$ cat src/rtl/sr_latch_driver_if.sv
// Request/feedback and drive/status bundle between a requester and sr_latch_driver.
// Latency: none, plain wires.
// Backpressure: none in the bundle; the driver drops requests while busy is high.
interface sr_latch_driver_if;
    logic set_req;
    logic clr_req;
    logic err_clr;
    logic q_fb;
    logic s;
    logic r;
    logic busy;
    logic ack;
    logic q_exp;
    logic err;

    // Requester side: issues requests and returns latch Q; observes drives and status.
    modport master (
        output set_req, clr_req, err_clr, q_fb,
        input  s, r, busy, ack, q_exp, err
    );

    // Driver side: consumes requests and feedback; produces drives and status.
    modport slave (
        input  set_req, clr_req, err_clr, q_fb,
        output s, r, busy, ack, q_exp, err
    );
endinterface

$ cat src/rtl/sr_latch_driver.sv
// Turns one-cycle set/clear requests into non-overlapping S/R pulses plus dead time, then checks latch Q.
// Latency: request at edge k -> pulse in cycles k+1..k+PULSE_W, gap after it, ack in cycle k+PULSE_W+GAP_W+1.
// Backpressure: busy high for the whole operation; requests seen while busy are dropped, not queued.
module sr_latch_driver #(
    parameter int PULSE_W = 4,
    parameter int GAP_W   = 2,
    parameter int CNT_W   = 4
) (
    input  logic                clk,
    input  logic                rst,
    sr_latch_driver_if.slave    bus
);

    typedef enum logic [1:0] {
        IDLE    = 2'd0,
        PULSE_S = 2'd1,
        PULSE_R = 2'd2,
        GAP     = 2'd3
    } state_t;

    state_t             state;
    logic [CNT_W-1:0]   cnt;

    localparam logic [CNT_W-1:0] PULSE_LAST = CNT_W'(PULSE_W - 1);
    localparam logic [CNT_W-1:0] GAP_LAST   = CNT_W'(GAP_W - 1);

    // Single sequencer: state, counter and every output are registered here.
    // S and R are only ever raised from IDLE and cleared together on the way to GAP,
    // so they can never be high in the same cycle.
    always_ff @(posedge clk) begin
        if (rst) begin
            state     <= IDLE;
            cnt       <= '0;
            bus.s     <= 1'b0;
            bus.r     <= 1'b0;
            bus.busy  <= 1'b0;
            bus.ack   <= 1'b0;
            bus.q_exp <= 1'b0;
            bus.err   <= 1'b0;
        end else begin
            bus.ack <= 1'b0;
            // Clear first so a mismatch at the same edge overrides it below.
            if (bus.err_clr) begin
                bus.err <= 1'b0;
            end

            unique case (state)
                IDLE: begin
                    cnt <= '0;
                    // Clear has priority; a simultaneous set is simply dropped.
                    if (bus.clr_req) begin
                        state     <= PULSE_R;
                        bus.r     <= 1'b1;
                        bus.busy  <= 1'b1;
                        bus.q_exp <= 1'b0;
                    end else if (bus.set_req) begin
                        state     <= PULSE_S;
                        bus.s     <= 1'b1;
                        bus.busy  <= 1'b1;
                        bus.q_exp <= 1'b1;
                    end
                end

                PULSE_S, PULSE_R: begin
                    if (cnt == PULSE_LAST) begin
                        state <= GAP;
                        cnt   <= '0;
                        bus.s <= 1'b0;
                        bus.r <= 1'b0;
                    end else begin
                        cnt <= cnt + CNT_W'(1);
                    end
                end

                GAP: begin
                    if (cnt == GAP_LAST) begin
                        state    <= IDLE;
                        cnt      <= '0;
                        bus.busy <= 1'b0;
                        bus.ack  <= 1'b1;
                        // The latch has settled by now; this is the only edge Q is looked at.
                        if (bus.q_fb != bus.q_exp) begin
                            bus.err <= 1'b1;
                        end
                    end else begin
                        cnt <= cnt + CNT_W'(1);
                    end
                end

                default: begin
                    state <= IDLE;
                    cnt   <= '0;
                end
            endcase
        end
    end

endmodule

$ cat src/flat_wrapper.sv
// flat-port wrapper written by rule: the top's interface ports become plain ports
module sr_latch_driver_flat 
#(
    parameter int PULSE_W = 4,
    parameter int GAP_W   = 2,
    parameter int CNT_W   = 4
)
  (clk, rst, bus_set_req, bus_clr_req, bus_err_clr, bus_q_fb, bus_s, bus_r, bus_busy, bus_ack, bus_q_exp, bus_err);
  sr_latch_driver_if bus_i ();
  input  logic clk;
  input  logic rst;
  input wire logic [$bits(bus_i.set_req)-1:0] bus_set_req;
  input wire logic [$bits(bus_i.clr_req)-1:0] bus_clr_req;
  input wire logic [$bits(bus_i.err_clr)-1:0] bus_err_clr;
  input wire logic [$bits(bus_i.q_fb)-1:0] bus_q_fb;
  output wire logic [$bits(bus_i.s)-1:0] bus_s;
  output wire logic [$bits(bus_i.r)-1:0] bus_r;
  output wire logic [$bits(bus_i.busy)-1:0] bus_busy;
  output wire logic [$bits(bus_i.ack)-1:0] bus_ack;
  output wire logic [$bits(bus_i.q_exp)-1:0] bus_q_exp;
  output wire logic [$bits(bus_i.err)-1:0] bus_err;
  assign bus_i.set_req = bus_set_req;
  assign bus_i.clr_req = bus_clr_req;
  assign bus_i.err_clr = bus_err_clr;
  assign bus_i.q_fb = bus_q_fb;
  assign bus_s = bus_i.s;
  assign bus_r = bus_i.r;
  assign bus_busy = bus_i.busy;
  assign bus_ack = bus_i.ack;
  assign bus_q_exp = bus_i.q_exp;
  assign bus_err = bus_i.err;
  sr_latch_driver #(.PULSE_W(PULSE_W), .GAP_W(GAP_W), .CNT_W(CNT_W)) u_core (.clk(clk), .rst(rst), .bus(bus_i));
endmodule
$ cat config.mk
export PLATFORM = asap7
export DESIGN_NAME = sr_latch_driver_flat
export DESIGN_NICKNAME = d
export VERILOG_FILES = /design/src/rtl/sr_latch_driver_if.sv /design/src/rtl/sr_latch_driver.sv /design/src/flat_wrapper.sv
export SDC_FILE = /design/constraint.sdc
export NUM_CORES = 1
export LEC_CHECK = 0
export ABC_AREA = 1
export BUFFER_PORTS_ARGS = -buffer_cell BUFx3_ASAP7_75t_R
export CELL_PAD_IN_SITES_DETAIL_PLACEMENT = 0
export CELL_PAD_IN_SITES_GLOBAL_PLACEMENT = 1
export CORE_MARGIN = 2
export CORE_UTILIZATION = 30
export CORNER = TC
export DETAILED_ROUTE_END_ITERATION = 8
export PLACE_DENSITY = 0.6
export SETUP_SLACK_MARGIN = 10.0
export SYNTH_ARGS = -nofsm -noshare
export SYNTH_HDL_FRONTEND = slang
export SYNTH_SLANG_ARGS = --single-unit
$ cat constraint.sdc
# times in ps, capacitances in fF
create_clock -name clk -period 233 [get_ports clk]
set_clock_uncertainty 5 [all_clocks]
set_input_delay 11.65 -clock clk [delete_from_list [all_inputs] [get_ports clk]]
set_output_delay 11.65 -clock clk [all_outputs]
set_load 1 [all_outputs]
==> metrics.md <==
| Metric | Value |
|---|---|
| Critical path required time | 268 ps |
| Max_cap viols | 0 |
| Hold slack | 0.942 ps |
| First-pass GRT wire length | 263 µm |
| RSZ-0062 raised after global routing | false |
| H-tree Lvls | 1 |
| Largest fanout on the critical path | 6 |
| Placer Congestion | 0.468 |
| FF-to-FF path depth | 7 |
| ANT cells | 0 |
| Most frequent cells in the layout | 12 x INVx1, 12 x BUFx3, 12 x DFFHQNx1 |
| IO Pins | 12 |
| Post-Route WL | 151 µm |
| Post-layout min period | 215 ps |
| Final setup fails | 0 |
| Synth Flop Type | DFFHQNx1 |
| Yosys reg bits | 12 |
| Fraction of synthesized cell area taken by the top area cell type | 0.368 |
| Drt via density | ~4.6 |
| Placeable Area | 30.0 µm² |
| Syn Nets | 79 |
| Cell area after synthesis | roughly 9.5 µm² |
| CTS tree | done |
| Largest net degree at the start of global routing | 8 |
| Final period util | 0.921 |
| Row count | 20 |
| DRC marker count from the first detailed-route iteration | 0 |
| IO Port Bufs | 11 |
| Area delta synth->final | 30.5% |
| Hold crit path type | in2reg |
| Grt ovf | 0 |
| Pleak | around 10 nW |
| Cells after Synth | 73 |
| Fin. Hold Viols | 0 |
| Setup crit end kind | register |
| Max Clock Freq | 4660 MHz |
| Clock transition at path regs | 25 ps |
| Hold Path Depth | 4 |
| Asr flop ratio synth | 0 |
| Arrival time worst endpoint | 250 ps |
| Detailed placement HPWL | between 100 and 150 µm |
| Seq/Total Area, Yosys | 0.368 |
| NumNets Final | 101 |
| Vias | a little over 600 |
| Post-CTS sizing | 0 |
| Status | complete, no violations |
| Rel. slew slack | 0.793 |
| Routed Antenna Nets | 0 |
| Initial Utilization | 0.316 |
| Cell taking the most area after synthesis | DFFHQNx1 |
| Die Wd | 9.63 µm |
| All-Layer GR Usage | 0.0230 |
| WL/cell | 1.13 µm |
| Synth Warn # | 1 |
| Mean Syn Cell Area | 0.130 µm² |
| Area contributors post-synth | DFFHQNx1 37%, NAND2x2 12%, NOR2x2 7.7% |
| Number of global-route vias before repair | roughly 600 |
| Pins Over Slew Limit | 0 |
| Pre-CTS setup slack | 21.9 ps |
| DR pass1 iterations | 1 |
| Crit Path Class | reg2reg |
| Clock sinks | 12 |
| Residual DRC | 0 |
| Largest buffer count on any clock path | 2 |
| Fraction of layout cells with a size suffix above 1 | 0.500 |
| # Post-CTS Setup Buffers | 0 |
| Root buffer cell | BUFx2 |
| Die Y-Extent | 9.63 µm |
| Setup TNS | 0 ps |
| Final Worst Setup Slack | 18.4 ps |
| CTS Buf Count | 3 |
| Synth cell types | 19 |
| Measured slew at the worst slew-check pin | 66.2 ps |
| Critical Path Start Type | register |
| Later-pin clock latency in the skew report | roughly 42 ps |
| Die ar. | 92.7 µm² |
| Worst vdd ir | 8.15 mV |
| Power density over the cells | 24,500 nW/µm² |
==> timing repair <==
action,4_1_cts,5_1_grt
setup endpoints to repair,0,0
hold buffers,6,0
hold endpoints to repair,7,0
==> critical path: stages, from the launching register on <==
cell and delay (ps):
DFFHQNx1 73, NAND2x2 37, INVx4 16, NAND2x2 17
NOR2x2 17, OAI21x1 16, AOI21x1 11, BUFx2 20
==> cell usage after synthesis, types with 2 or more instances <==
library cell  number
AOI21x1            5
INVx4              3
NAND2x2            8
NAND2x1            4
NOR2x2             5
AO21x1             4
INVx1             12
OA21x2             2
DFFHQNx1          12
OAI21x1            5
AND2x2             2
AND3x1             3
AND4x2             2
==> area by class of cell <==
class	instances	area [µm²]
fill	152	17.6
inverter	16	0.846
tap	40	1.17
sequential	12	3.50
clock buffer	4	0.335
timing repair buffer	18	1.49
multi-input combinational	44	5.07
==> through the flow <==
step / cells / utilization / area [µm²] / power [mW]
2_1_floorplan: 73 / - / 9.51 / 0.236
3_3_place_gp: 124 / 0.387 / 11.6 / 0.262
3_5_place_dp: 124 / 0.387 / 11.6 / 0.262
4_1_cts: 134 / 0.413 / 12.4 / 0.307
5_1_grt: 134 / 0.413 / 12.4 / 0.317
6_report: 134 / 0.413 / 12.4 / 0.304
==> power breakdown <==
group	internal [mW]	switching (mW)	total (mW)
logic	0.0664	0.0889	0.155
registers	0.0887	0.0174	0.106
clock network	0.0210	0.0218	0.0429
==> layer usage <==
metal | GRT usage | routed length (µm) | vias up | share of wire
M2 | 0.0431 | 55 | 308 | 0.36
M1 | - | - | 268 | -
M5 | 0.0168 | 15 | 0 | 0.099
M7 | 0 | 0 | - | 0
M6 | 0 | 0 | 0 | 0
M4 | 0.0130 | 12 | 12 | 0.079
M3 | 0.0414 | 68 | 23 | 0.45
==> final timing paths <==
kind	start	end	slack, ps
max	u_core.state[1]$_SDFFE_PP0P_	u_core.state[0]$_SDFFE_PP0P_	18
min	rst	u_core.bus.s$_SDFFE_PP0P_	0.9
max reg2reg	u_core.state[1]$_SDFFE_PP0P_	u_core.state[0]$_SDFFE_PP0P_	18
min reg2reg	u_core.bus.s$_SDFFE_PP0P_	u_core.bus.s$_SDFFE_PP0P_	49
==> cells by family after synthesis <==
family	Yosys count	synth area share
AO/OA/AOI/OAI	17	0.192
XOR/XNOR	1	0.0169
buffers and inverters	17	0.0982
flip-flops	12	0.368
AND/OR/NAND/NOR	26	0.325
==> flip-flops by register name, summed over array words and instances, names as in the netlist <==
| name | cells |
|---|---|
| u_core.state | 2 |
| u_core.cnt | 4 |
| u_core.bus.err | 1 |
| u_core.bus.busy | 1 |
| u_core.bus.q_exp | 1 |
| u_core.bus.r | 1 |
| u_core.bus.s | 1 |
| u_core.bus.ack | 1 |
Power figures use the tool's default switching activity.
